File: config.mk
export PLATFORM = ihp-sg13g2
export DESIGN_NAME = word_unpack_64to32
export DESIGN_NICKNAME = d
export VERILOG_FILES = /design/src/rtl/word_unpack_64to32.sv
export SDC_FILE = /design/constraint.sdc
export NUM_CORES = 1
export LEC_CHECK = 0
export BUFFER_PORTS_ARGS = -buffer_cell sg13g2_buf_4
export CAP_MARGIN = 20
export CORE_MARGIN = 22
export CORE_UTILIZATION = 50
export CTS_BUF_LIST = sg13g2_buf_4 sg13g2_buf_8
export DETAILED_ROUTE_END_ITERATION = 10
export HOLD_SLACK_MARGIN = 0.03
export PLACE_DENSITY = 0.88
export SYNTH_ARGS = -nofsm -noshare
export SYNTH_HDL_FRONTEND = slang
export SYNTH_SLANG_ARGS = --single-unit
File: constraint.sdc
create_clock -name clock -period 3.12 [get_ports clock]
set_clock_uncertainty 0.15 [all_clocks]
set_input_delay 0.312 -clock clock [delete_from_list [all_inputs] [get_ports clock]]
set_output_delay 0.312 -clock clock [all_outputs]
set_load 0.005 [all_outputs]
File: src/rtl/word_unpack_64to32.sv
// Unpacks a 64-bit result word into two 32-bit beats with valid/ready handshakes on both sides.
// Optionally sends a word whose upper half is zero as a single lo beat.
module word_unpack_64to32 #(
    parameter bit LO_FIRST     = 1'b1,
    parameter bit SKIP_ZERO_HI = 1'b0
) (
    input  logic        clock,
    input  logic        clr_n,
    input  logic        in_valid,
    output logic        in_ready,
    input  logic [63:0] in_data,
    output logic        out_valid,
    input  logic        out_ready,
    output logic [31:0] out_data,
    output logic        out_hi,
    output logic        out_last
);

    // state   | meaning
    // IDLE    | no word held, waiting for an input accept
    // FIRST   | presenting the first beat of the held word
    // SECOND  | presenting the final beat; next word may load on the same edge
    typedef enum logic [1:0] {
        ST_IDLE   = 2'd0,
        ST_FIRST  = 2'd1,
        ST_SECOND = 2'd2
    } state_t;

    state_t      r_state;
    state_t      w_state_nxt;
    logic [63:0] r_hold;
    logic [63:0] w_hold_nxt;
    logic        w_single;
    logic        w_in_ready;
    logic        w_last_xfer;

    assign w_single = SKIP_ZERO_HI && (r_hold[63:32] == 32'h0);

    always_ff @(posedge clock or negedge clr_n) begin
        if (!clr_n) begin
            r_state <= ST_IDLE;
            r_hold  <= 64'h0;
        end else begin
            r_state <= w_state_nxt;
            r_hold  <= w_hold_nxt;
        end
    end

    always_comb begin
        w_state_nxt = r_state;
        w_hold_nxt  = r_hold;
        w_in_ready  = 1'b0;
        w_last_xfer = 1'b0;
        out_valid   = 1'b0;
        out_data    = 32'h0;
        out_hi      = 1'b0;
        out_last    = 1'b0;
        case (r_state)
            ST_IDLE: begin
                w_in_ready = 1'b1;
                if (in_valid) begin
                    w_state_nxt = ST_FIRST;
                    w_hold_nxt  = in_data;
                end
            end
            ST_FIRST: begin
                out_valid = 1'b1;
                if (w_single) begin
                    // A zero upper half is dropped; the lo word goes out alone as the last beat.
                    out_data    = r_hold[31:0];
                    out_last    = 1'b1;
                    w_in_ready  = out_ready;
                    w_last_xfer = out_ready;
                end else begin
                    out_data = LO_FIRST ? r_hold[31:0] : r_hold[63:32];
                    out_hi   = !LO_FIRST;
                    if (out_ready) begin
                        w_state_nxt = ST_SECOND;
                    end
                end
            end
            ST_SECOND: begin
                out_valid   = 1'b1;
                out_data    = LO_FIRST ? r_hold[63:32] : r_hold[31:0];
                out_hi      = LO_FIRST;
                out_last    = 1'b1;
                w_in_ready  = out_ready;
                w_last_xfer = out_ready;
            end
            default: begin
                w_state_nxt = ST_IDLE;
            end
        endcase

        // Final beat leaving: reload without a bubble if a new word is offered.
        if (w_last_xfer) begin
            if (in_valid) begin
                w_state_nxt = ST_FIRST;
                w_hold_nxt  = in_data;
            end else begin
                w_state_nxt = ST_IDLE;
            end
        end
    end

    assign in_ready = w_in_ready & clr_n;

endmodule

Word-level counts from Yosys, hierarchy flattened
Cells that the tools add are included.
{ "classes": {"reduce_logical": 3, "eq_ne": 5, "mux": 14, "div_mod_pow": 0, "n_lt_le_gt_ge": 0, "mul": 0, "bitwise_logic": 1, "shifts": 0, "n_addsub": 0} }
{ "ops": {"columns": ["operator", "count"], "rows": [
  ["64-bit two-way mux", 4],
  ["32-bit one-hot mux with 2 select lines", 1],
  ["2-bit two-way mux", 3],
  ["3-bit != test (second input constant)", 2],
  ["2-bit one-hot mux with 3 select lines", 1],
  ["1-bit two-way mux", 4],
  ["3-bit AND reduction", 1],
  ["2-bit by 1-bit equality test with 1-bit output (second input constant)", 1],
  ["2-bit equality test (second input constant)", 1],
  ["2-bit zero test", 1],
  ["2-bit != test (second input constant)", 1],
  ["1-bit one-hot mux with 2 select lines", 1],
  ["2-bit OR reduction", 1],
  ["1-bit bitwise AND", 1]
]} }
{ "totals": {"wordCells": 25, "n_memories": 0, "mem_bits_rw": 0, "input_bits": 68, "latchBits": 0, "mem_bits_ro": 0, "reg_bits": 66, "output_inout_bits": 36} }

Logic depth before layout (Yosys ltp)
Gate-level depths: netlist (run 1).
{ "logic_depth": {"word_depth": 4, "mapped_depth": 5, "depth_no_buf": 3} }

Worst setup path before layout (run 1)
Ideal clock, no wire load.
{ "synth_timing": {"kind": "flip-flop to output port", "startpoint": "reg r_state[0]", "endpoint": "out out_data[10]", "path_stages_with_launch": 6, "setup_slack_ps": 2001, "n_path_buf": 2, "arrival_time_ps": 657, "required_ps": 2658, "cell_sequence": "dfrbpq_1 -> nor2b_1 -> buf_1 -> buf_2 -> a22oi_1 -> inv_1"} }
{ "synth_between": {"elab_chain_cells": 2, "word_cells_on_any_way": 3, "cone_classes": "eq/ne (2); mux (1)"} }
{ "synth_rtl": {"columns": ["element", "line_no", "text"], "rows": [
  ["start: declaration", "29", "state_t r_state;"],
  ["start signal: assignment", "44", "r_state <= w_state_nxt;"],
  ["2-bit equality test / 2-bit by 1-bit equality test with 1-bit output (equally long branches)", "58", "case (r_state)"],
  ["32-bit one-hot mux with 2 select lines *", "58", null],
  ["end: declaration", "14", "output logic [31:0] out_data,"]
]} }
Every way passes the cells marked *; elsewhere a longest branch is shown, timed or not.

Worst setup path in the final report (run 1)
{ "layout_timing": {"startpoint": "reg r_state[1]", "endpoint": "out out_data[14]"} }
The elaborated chain is that of the path after synthesis.

==> metrics.cfg, run 1 <==
[clocking]
cts.clk_slew.worst_paths_ns = 0.03
cts_buffer_depth = 2
htree_levels = 4
cts_sinks = 66
hold_buffers = 48
cts_tree = built
cts_resized = 0
cts_inserted_buffers = 17
insertion_delay_ns = 0.33
root_buffer = buf_4
cts_setup_buffers = 0

[worst_setup_path]
slowest_stage = nor2b_1
arrival_ns = 1.79
critPathKind = flip-flop to output port
crit_fanout = 8
crit_family = buffers and inverters
cp-end-kind = output port
critPathRequiredTime_ns = 2.66
reg2regPathDepth = 5
cp_common_cell = buf_1
critPathLaunchType = flip-flop
cpPeakStageDelay_ns = 0.28
crit_cells = 7
cp_cell_sequence = nor2b_1 -> buf_1 -> buf_1 -> buf_1 -> a22oi_1 -> inv_1 -> buf_4
critPathBufInv = 5

[run_status]
failed_checks = max-fanout violations
status = finished with violations

[global_routing]
grt-ovfl-total = 0
grt_pass1_wl_um = 19000
grtUsageTotal_pct = 8.10
antenna_found_initial = 0
first_global_vias = 2557
grt_max_degree = 17

[timing]
period_needed_ns = 2.25
drv_fanout = 1
finalCritPeriodShare_pct = 72.0
slew_viol_final = 0
setup_tns_ns = 0
timing.hold.ws_ns = 0.0459
rsz0062_at_grt = false
hold_violations = 0
final-setup-viol-count = 0
relSlewSlack_pct = 87.6
setup_ws_ns = 0.873
tightest_slew_ns = 0.312
max_clock_freq_mhz = 445

[synthesis]
ys_warn_count = 1
synthTopCellsByArea = dfrbpq_1 59%, mux2_1 20%, a22oi_1 6.4%, buf_16 5.8%, inv_1 3.3%
synth-simple-area-share_pct = 1.60
ys_seq_area_share_pct = 59.4
ys_seq_elements = 66
netlist_area_mm2 = 0.00544
synthXorXnorAreaFrac_pct = 0
ys_types = 15
synth_top_area_share_pct = 59.4
syn_inst = 222
synth_compound_area_share_pct = 6.55
syn_area_per_cell_um2 = 24.5
syn_nets = 290
synth_comb_area_leader = multiplexers
synth_mux_area_share_pct = 21.8
yosysTopAreaCell = dfrbpq_1

[power_and_ir_drop]
ir_drop_mv = 3.74
powerDensity_mw_per_mm2 = 390
p_leak_nw = 242
p_total_mw = 3.23

[final_layout]
nets = 489
drive_gt1_share_pct = 29.6
fin_area_mm2 = 0.00828
area_growth_pct = 52.1
diodes = 0

[placed_design]
hpwl_um = 9050
place_ws_ns = 1.27
placed_cell_area_mm2 = 0.00675
io_buffers = 103
gp_congestion = 0.539

[floorplanning]
die_area_mm2 = 0.0220
die_w_um = 148
rows = 27
io_pins = 104
core_area_mm2 = 0.0106
die_h_um = 148
start_util_pct = 51.2
well_tap_count = 0

[drt]
dr.first_iter.drc_count = 166
ant_nets = 0
metal4_length_um = 367
metal3_wirelength_um = 4900
vias = 2414
dr.pass1.iters = 4
metal2Wirelength_um = 7890
viasPerCell = 5.58
wire_per_inst_um = 30.4
drc = 0
finalWirelength_um = 13200
top_layer = Metal4

[worst_hold_path]
hp-class = input pin to flip-flop
min_path_cells = 3

[job]
maxCapViolCount = 0

==> kinds of logic after synthesis <==
group / after synthesis
multiplexers: 65
AO/OA/AOI/OAI: 33
AND/OR/NAND/NOR: 9
buffers and inverters: 49
flip-flops: 66
==> cells in the final DEF (no fill, tap or decap) <==
master,Yosys,final
buf_8,0,16
nor2b_2,1,1
nor3_1,1,1
mux2_1,60,60
a22oi_1,32,32
dlygate4sd3_1,0,65
buf_2,7,1
inv_1,33,47
a21oi_1,1,1
mux2_2,5,5
or2_1,1,1
dfrbpq_1,66,66
buf_4,0,104
nor2_2,1,1
nor2b_1,3,3
buf_1,2,27
nand2b_1,2,2
==> worst register-to-register path, stage delays in order, from the launching register on <==
cell and delay, ns:
dfrbpq_1 0.22, nand2b_1 0.13, nor2_2 0.18, buf_1 0.24, buf_1 0.26, mux2_1 0.22
==> path summary, 6_finish.rpt <==
path	from	to	slack, ns
max	r_state[1]	out_data[14]	0.87
min	in_valid	r_state[0]	0.05
max reg2reg	r_state[0]	r_hold[16]	1.60
min reg2reg	r_hold[27]	r_hold[27]	0.17
max in group asynchronous	clr_n	r_hold[21]	1.72
min in group asynchronous	clr_n	r_state[1]	0.41
==> cells in the mapped netlist <==
cell type / count
nor2b_1: 3
mux2_1: 60
buf_16: 7
nand2b_1: 2
nor2_2: 1
dfrbpq_1: 66
inv_1: 33
buf_1: 2
or2_1: 1
a22oi_1: 32
nor2b_2: 1
nor3_1: 1
a21oi_1: 1
mux2_2: 5
buf_2: 7
==> through the flow <==
stage | std cells | util, %
after floorplan | 222 | -
after global routing | 433 | 77.8
final | 433 | 77.8
after CTS | 416 | 75.2
after detailed placement | 337 | 63.5
after global placement | 337 | 63.5
==> per-layer routing <==
| metal | vias up | track usage [%] |
|---|---|---|
| Metal5 | - | 0 |
| Metal4 | 0 | 0 |
| Metal3 | 44 | 10.6 |
| Metal2 | 1140 | 23.4 |
| Metal1 | 1230 | - |
==> where the power goes <==
group	internal (mW)	switching, mW
Sequential	1.60	0.133
Combinational	0.535	0.310
Clock	0.399	0.248
Total	2.54	0.691
==> layout make-up <==
class | instances | area (um^2)
Sequential cell | 66 | 3230
Timing Repair Buffer | 196 | 2760
Fill cell | 371 | 2360
Multi-Input combinational cell | 107 | 1630
Clock buffer | 17 | 392
Inverter | 33 | 180
Clock inverter | 14 | 76.2
==> registers in the layout, summed over array words and instances (netlist names) <==
register and cells:
r_hold 64, r_state 2
Note: power is estimated with default switching activity, not from simulation.
==> run 2, diff against run 1 <==
--- a/config.mk
+++ b/config.mk
@@ -8,11 +8,11 @@
 export BUFFER_PORTS_ARGS = -buffer_cell sg13g2_buf_4
 export CAP_MARGIN = 20
 export CORE_MARGIN = 22
-export CORE_UTILIZATION = 50
+export CORE_UTILIZATION = 48
 export CTS_BUF_LIST = sg13g2_buf_4 sg13g2_buf_8
 export DETAILED_ROUTE_END_ITERATION = 10
 export HOLD_SLACK_MARGIN = 0.03
-export PLACE_DENSITY = 0.88
+export PLACE_DENSITY = 0.89
 export SYNTH_ARGS = -nofsm -noshare
 export SYNTH_HDL_FRONTEND = slang
 export SYNTH_SLANG_ARGS = --single-unit
==> constraint.sdc (replaced) <==
create_clock -name clock -period 1.9 [get_ports clock]
set_clock_uncertainty 0.15 [all_clocks]
set_input_delay 0.19 -clock clock [delete_from_list [all_inputs] [get_ports clock]]
set_output_delay 0.19 -clock clock [all_outputs]
set_load 0.005 [all_outputs]
==> run 2 against run 1 <==
- the run still ends with max-fanout violations unresolved
- die area up 2.9%
- combinational power up 74%
- register-to-register slack worse by 1.1 ns
- sequential cell count unchanged
- sequential share of layout area down 0.73 points
- setup slack worse by 0.69 ns
==> metrics.cfg, run 2 (same netlist as run 1, synthesis figures left out) <==
[drt]
ant_nets = 0  ; unchanged
viasPerCell = 5.66  ; +1.5%
drc = 0  ; unchanged
wire_per_inst_um = 31.4  ; +3.3%
dr.first_iter.drc_count = 129  ; -22%
finalWirelength_um = 14000  ; +6.6%
vias = 2529  ; +4.8%
dr.pass1.iters = 4  ; unchanged

[global_routing]
grt-ovfl-total = 0  ; unchanged
antenna_found_initial = 0  ; unchanged
first_global_vias = 2771  ; +8.4%
grt_pass1_wl_um = 20600  ; +8.2%
grt_max_degree = 17  ; unchanged
grtUsageTotal_pct = 8.67  ; +0.57 points

[floorplanning]
rows = 27  ; unchanged
io_pins = 104  ; unchanged
start_util_pct = 50.3  ; -0.93 points
die_area_mm2 = 0.0226  ; +2.9%
well_tap_count = 0  ; unchanged
die_w_um = 150  ; +1.4%
die_h_um = 150  ; +1.4%
core_area_mm2 = 0.0108  ; +1.8%

[clocking]
htree_levels = 4  ; unchanged
cts_setup_buffers = 0  ; unchanged
cts_inserted_buffers = 17  ; unchanged
cts.clk_slew.worst_paths_ns = 0.03  ; about the same
cts_sinks = 66  ; unchanged
cts_buffer_depth = 2  ; unchanged
cts_tree = built
insertion_delay_ns = 0.33  ; about the same
root_buffer = buf_4

[worst_setup_path]
cp_cell_sequence = nor2b_2 -> buf_2 -> buf_1 -> a22oi_1 -> inv_1 -> buf_4
cpPeakStageDelay_ns = 0.24  ; -0.04 ns
critPathRequiredTime_ns = 1.56  ; -1.10 ns
arrival_ns = 1.38  ; -0.41 ns
slowest_stage = dfrbpq_1
cp-end-kind = output port
critPathKind = flip-flop to output port
critPathBufInv = 4  ; -1
crit_fanout = 7  ; -1
critPathLaunchType = flip-flop
crit_family = buffers and inverters

[worst_hold_path]
hp-class = flip-flop to flip-flop

[timing]
slew_viol_final = 0  ; unchanged
max_clock_freq_mhz = 583
relSlewSlack_pct = 90.8  ; +3.3 points
tightest_slew_ns = 0.231  ; -0.0816 ns
finalCritPeriodShare_pct = 90.3
setup_tns_ns = 0  ; unchanged
hold_violations = 0  ; unchanged
rsz0062_at_grt = false
timing.hold.ws_ns = 0.169  ; +0.123 ns
period_needed_ns = 1.72
drv_fanout = 1  ; unchanged
final-setup-viol-count = 0  ; unchanged

[final_layout]
layout_common_cells = 104 x buf_4, 68 x dlygate4sd3_1, 66 x dfrbpq_1, 60 x mux2_1, 47 x inv_1
area_growth_pct = 55.0
regMostFlops = r_hold
nets = 503  ; +2.9%
fin_area_mm2 = 0.00843  ; +1.9%
top_regs = r_hold x64, r_state x2
layout.cells.non_filler = 447  ; +3.2%
drive_gt1_share_pct = 30.0  ; +0.42 points
diodes = 0  ; unchanged
largest_reg_flops = 64  ; unchanged
final_common_cell = buf_4

[placed_design]
placed_cell_area_mm2 = 0.00685  ; +1.5%
hpwl_um = 9380  ; +3.7%
gp_congestion = 0.549  ; +1.7%
dp.cells = 348  ; +3.3%
io_buffers = 103  ; unchanged

[run_status]
status = finished with violations
failed_checks = max-fanout violations

[power_and_ir_drop]
p_leak_nw = 247  ; +1.9%
powerDensity_mw_per_mm2 = 639  ; +64%
ir_drop_mv = 8.48  ; +130%
p_total_mw = 5.39  ; +67%

[job]
maxCapViolCount = 0  ; unchanged

run 2: metal layers:
layer   up-vias  wire length [um]  global-route usage (%)
Metal1     1267                 -                       -
Metal2     1176              8150                    24.1
Metal3       86              5330                    11.6
Metal4        0               565                   0.584
Metal5        -                 0                       0
run 2: cell type report:
cell class,instances,area (um^2)
fill,393,2390
clock buffer,17,392
sequential,66,3230
timing repair buffer,210,2910
clock inverter,14,76.2
inverter,33,180
multi-input combinational,107,1640
run 2: stage by stage:
step           setup WS, ns  utilization [%]
2_1_floorplan         0.888                -
3_3_place_gp          0.536             63.2
3_5_place_dp          0.496             63.2
4_1_cts               0.156             77.8
5_1_grt               0.100             77.9
6_report              0.185             77.9
run 2: what timing repair did:
| action | CTS | global route |
|---|---|---|
| endpoints found under the setup margin | 0 | 5 |
| hold buffers | 68 | 0 |
| resized for setup | 0 | 2 |
| hold endpoints to repair | 68 | 0 |
run 2: worst paths after layout:
path                            start           end  slack, ns  depth (start not counted)
hold / removal             r_hold[36]    r_hold[36]       0.17                          1
setup / recovery           r_state[0]  out_data[14]       0.18                          6
max in group asynchronous       clr_n     r_hold[2]       0.66                          5
hold reg to reg            r_hold[36]    r_hold[36]       0.17                          1
min in group asynchronous       clr_n     r_hold[0]       0.26                          2
setup reg to reg           r_state[0]    r_hold[40]       0.48                          5
run 2: worst reg2reg max path, stage delays in order, from the launching register on:
cell      delay [ns]
dfrbpq_1        0.23
nand2b_1        0.15
nor2_2          0.19
buf_1           0.16
buf_1           0.22
mux2_1          0.21
run 2: report_power, final:
group,internal (mW),switching [mW],total [mW]
clock network,0.656,0.410,1.07
registers,2.63,0.224,2.85
logic,0.920,0.545,1.47
total,4.21,1.18,5.39
==> run 3, diff against run 2 <==
--- a/config.mk
+++ b/config.mk
@@ -8,11 +8,10 @@
 export BUFFER_PORTS_ARGS = -buffer_cell sg13g2_buf_4
 export CAP_MARGIN = 20
 export CORE_MARGIN = 22
-export CORE_UTILIZATION = 48
-export CTS_BUF_LIST = sg13g2_buf_4 sg13g2_buf_8
+export CORE_UTILIZATION = 46
 export DETAILED_ROUTE_END_ITERATION = 10
 export HOLD_SLACK_MARGIN = 0.03
-export PLACE_DENSITY = 0.89
+export PLACE_DENSITY = 0.86
 export SYNTH_ARGS = -nofsm -noshare
 export SYNTH_HDL_FRONTEND = slang
 export SYNTH_SLANG_ARGS = --single-unit
==> run 3 against run 2 <==
- the run still ends with max-fanout violations unresolved
- non-clock buffer count fell by 7
- critical path depth did not move
- via count fell by 5.9%
- combinational power fell by 4%
- sequential power barely moved
- setup slack got worse by 0.069 ns
==> metrics.cfg, run 3 (same netlist as run 1, synthesis figures left out) <==
[timing]
max_clock_freq_mhz = 561  ; -3.8%
period_needed_ns = 1.78  ; +0.0686 ns
relSlewSlack_pct = 89.5  ; -1.3 points
final-setup-viol-count = 0  ; unchanged
hold_violations = 0  ; unchanged
drv_fanout = 1  ; unchanged
finalCritPeriodShare_pct = 93.9  ; +3.6 points
setup_tns_ns = 0  ; unchanged
tightest_slew_ns = 0.264  ; +0.0337 ns
timing.hold.ws_ns = 0.169  ; -0.000629 ns
rsz0062_at_grt = false
slew_viol_final = 0  ; unchanged

[power_and_ir_drop]
switching_share_pct = 21.1  ; -0.80 points
powerDensity_mw_per_mm2 = 634  ; -0.68%
pwr-share-seq_pct = 53.6  ; +0.6 points
p_clk_share_pct = 19.9  ; about the same
ir_drop_mv = 5.70  ; -33%
p_switching_mw = 1.12  ; -5.1%
p_total_mw = 5.31  ; -1.5%
p_leak_nw = 291  ; +18%
p_comb_share_pct = 26.5  ; -0.7 points
internal_power_mw = 4.19  ; -0.46%

[worst_setup_path]
cp_cell_sequence = nor2b_1 -> buf_1 -> buf_1 -> a22oi_1 -> inv_1 -> buf_4
critPathKind = flip-flop to output port
critPathBufInv = 4  ; unchanged
critPathRequiredTime_ns = 1.56  ; about the same
crit_fanout = 8  ; +1
arrival_ns = 1.44  ; +0.06 ns
critPathLaunchType = flip-flop
cp-end-kind = output port
cpPeakStageDelay_ns = 0.21  ; -0.03 ns
crit_family = buffers and inverters
slowest_stage = dfrbpq_1
cp_common_cell = buf_1

[clocking]
cts_inserted_buffers = 17  ; unchanged
cts.clk_slew.worst_paths_ns = 0.03  ; about the same
insertion_delay_ns = 0.33  ; about the same
cts_setup_buffers = 0  ; unchanged
root_buffer = buf_4
htree_levels = 4  ; unchanged
cts_tree = built
cts_buffer_depth = 2  ; unchanged
cts_sinks = 66  ; unchanged

[final_layout]
fin_area_mm2 = 0.00837  ; -0.80%
final_common_cell = buf_4
area_growth_pct = 53.8
final_util_pct = 72.9  ; -5.0 points
nets = 496  ; -1.4%
regMostFlops = r_hold
regArea_mm2 = 0.00323  ; unchanged
fill_cells = 443  ; +13%
top_regs = r_hold x64, r_state x2
multiInputGateArea_mm2 = 0.00164  ; -0.22%
layout_common_cells = 104 x buf_4, 68 x dlygate4sd3_1, 66 x dfrbpq_1, 60 x mux2_1, 47 x inv_1
largest_reg_flops = 64  ; unchanged
diodes = 0  ; unchanged
drive_gt1_share_pct = 30.5  ; +0.48 points

[global_routing]
grt_pass1_wl_um = 20300  ; -1.7%
grt-ovfl-total = 0  ; unchanged
first_global_vias = 2701  ; -2.5%
antenna_found_initial = 0  ; unchanged
grtUsageTotal_pct = 8.02  ; -0.65 points
grt_max_degree = 17  ; unchanged

[floorplanning]
rows = 28  ; +3.7%
io_pins = 104  ; unchanged
die_area_mm2 = 0.0233  ; +3.1%
die_w_um = 153  ; +1.5%
core_area_mm2 = 0.0115  ; +6.0%
die_h_um = 153  ; +1.5%
start_util_pct = 47.4  ; -2.9 points
well_tap_count = 0  ; unchanged

[placed_design]
hpwl_um = 9170  ; -2.2%
gp_congestion = 0.555  ; +1.2%
io_buffers = 103  ; unchanged
placed_cell_area_mm2 = 0.00678  ; -0.93%

[drt]
finalWirelength_um = 13000  ; -7.4%
vias = 2381  ; -5.9%
dr.pass1.iters = 4  ; unchanged
dr.first_iter.drc_count = 102  ; -21%
viasPerCell = 5.41  ; -4.4%
drc = 0  ; unchanged
wire_per_inst_um = 29.5  ; -6.0%
ant_nets = 0  ; unchanged

[job]
maxCapViolCount = 0  ; unchanged

[run_status]
status = finished with violations
failed_checks = max-fanout violations

[worst_hold_path]
hp-class = flip-flop to flip-flop

-- run 3: changes by cell type in the layout (fill, tap and decap cells not counted) --
cell     delta
nor2b_2     -1
buf_8       -1
buf_1       -8
nor2b_1     +1
buf_2       +2
-- run 3: timing repair --
item	CTS	global route
gates resized for setup	0	1
hold buffers	68	0
setup endpoints to repair	0	2
endpoints found under the hold margin	71	0
-- run 3: layer usage --
metal / share of wire (%) / vias up / global-route usage [%] / wire [um]
Metal5: 0 / - / 0 / 0
Metal4: 1.1 / 0 / 0.157 / 142
Metal3: 39 / 33 / 11.1 / 5050
Metal2: 60 / 1104 / 22.2 / 7800
Metal1: - / 1244 / - / -
-- run 3: worst register-to-register path, stage by stage (launching register included) --
cell	delay, ns
dfrbpq_1	0.22
nand2b_1	0.14
nor2_2	0.16
buf_2	0.16
buf_1	0.24
mux2_1	0.24
-- run 3: power groups by stage --
| stage | combinational, mW | sequential, mW | clock (mW) |
|---|---|---|---|
| floorplan | 0.811 | 2.77 | 0 |
| global placement | 1.26 | 2.84 | 0 |
| detailed placement | 1.30 | 2.85 | 0 |
| CTS | 1.40 | 2.84 | 1.07 |
| global route | 1.53 | 2.89 | 1.13 |
| finish | 1.41 | 2.84 | 1.06 |
-- run 3: final cells by class --
class / count / share of cell area (%)
sequential: 66 / 38.6
timing repair buffer: 203 / 34.0
multi-input combinational: 107 / 19.6
clock buffer: 17 / 4.68
inverter: 33 / 2.15
clock inverter: 14 / 0.911
-- run 3: final timing paths --
| path | cells past startpoint | to | start | slack, ns |
|---|---|---|---|---|
| min in group asynchronous | 2 | r_hold[37] | clr_n | 0.30 |
| min | 1 | r_hold[18] | r_hold[18] | 0.17 |
| min reg2reg | 1 | r_hold[18] | r_hold[18] | 0.17 |
| max reg2reg | 5 | r_hold[57] | r_state[0] | 0.47 |
| max in group asynchronous | 5 | r_hold[32] | clr_n | 0.72 |
| max | 6 | out_data[17] | r_state[1] | 0.12 |
-- run 3: metrics by stage --
stage / setup slack [ns] / instances
floorplan: 0.888 / 222
global placement: 0.502 / 341
detailed placement: 0.473 / 341
CTS: 0.109 / 440
global route: 0.00174 / 440
finish: 0.116 / 440
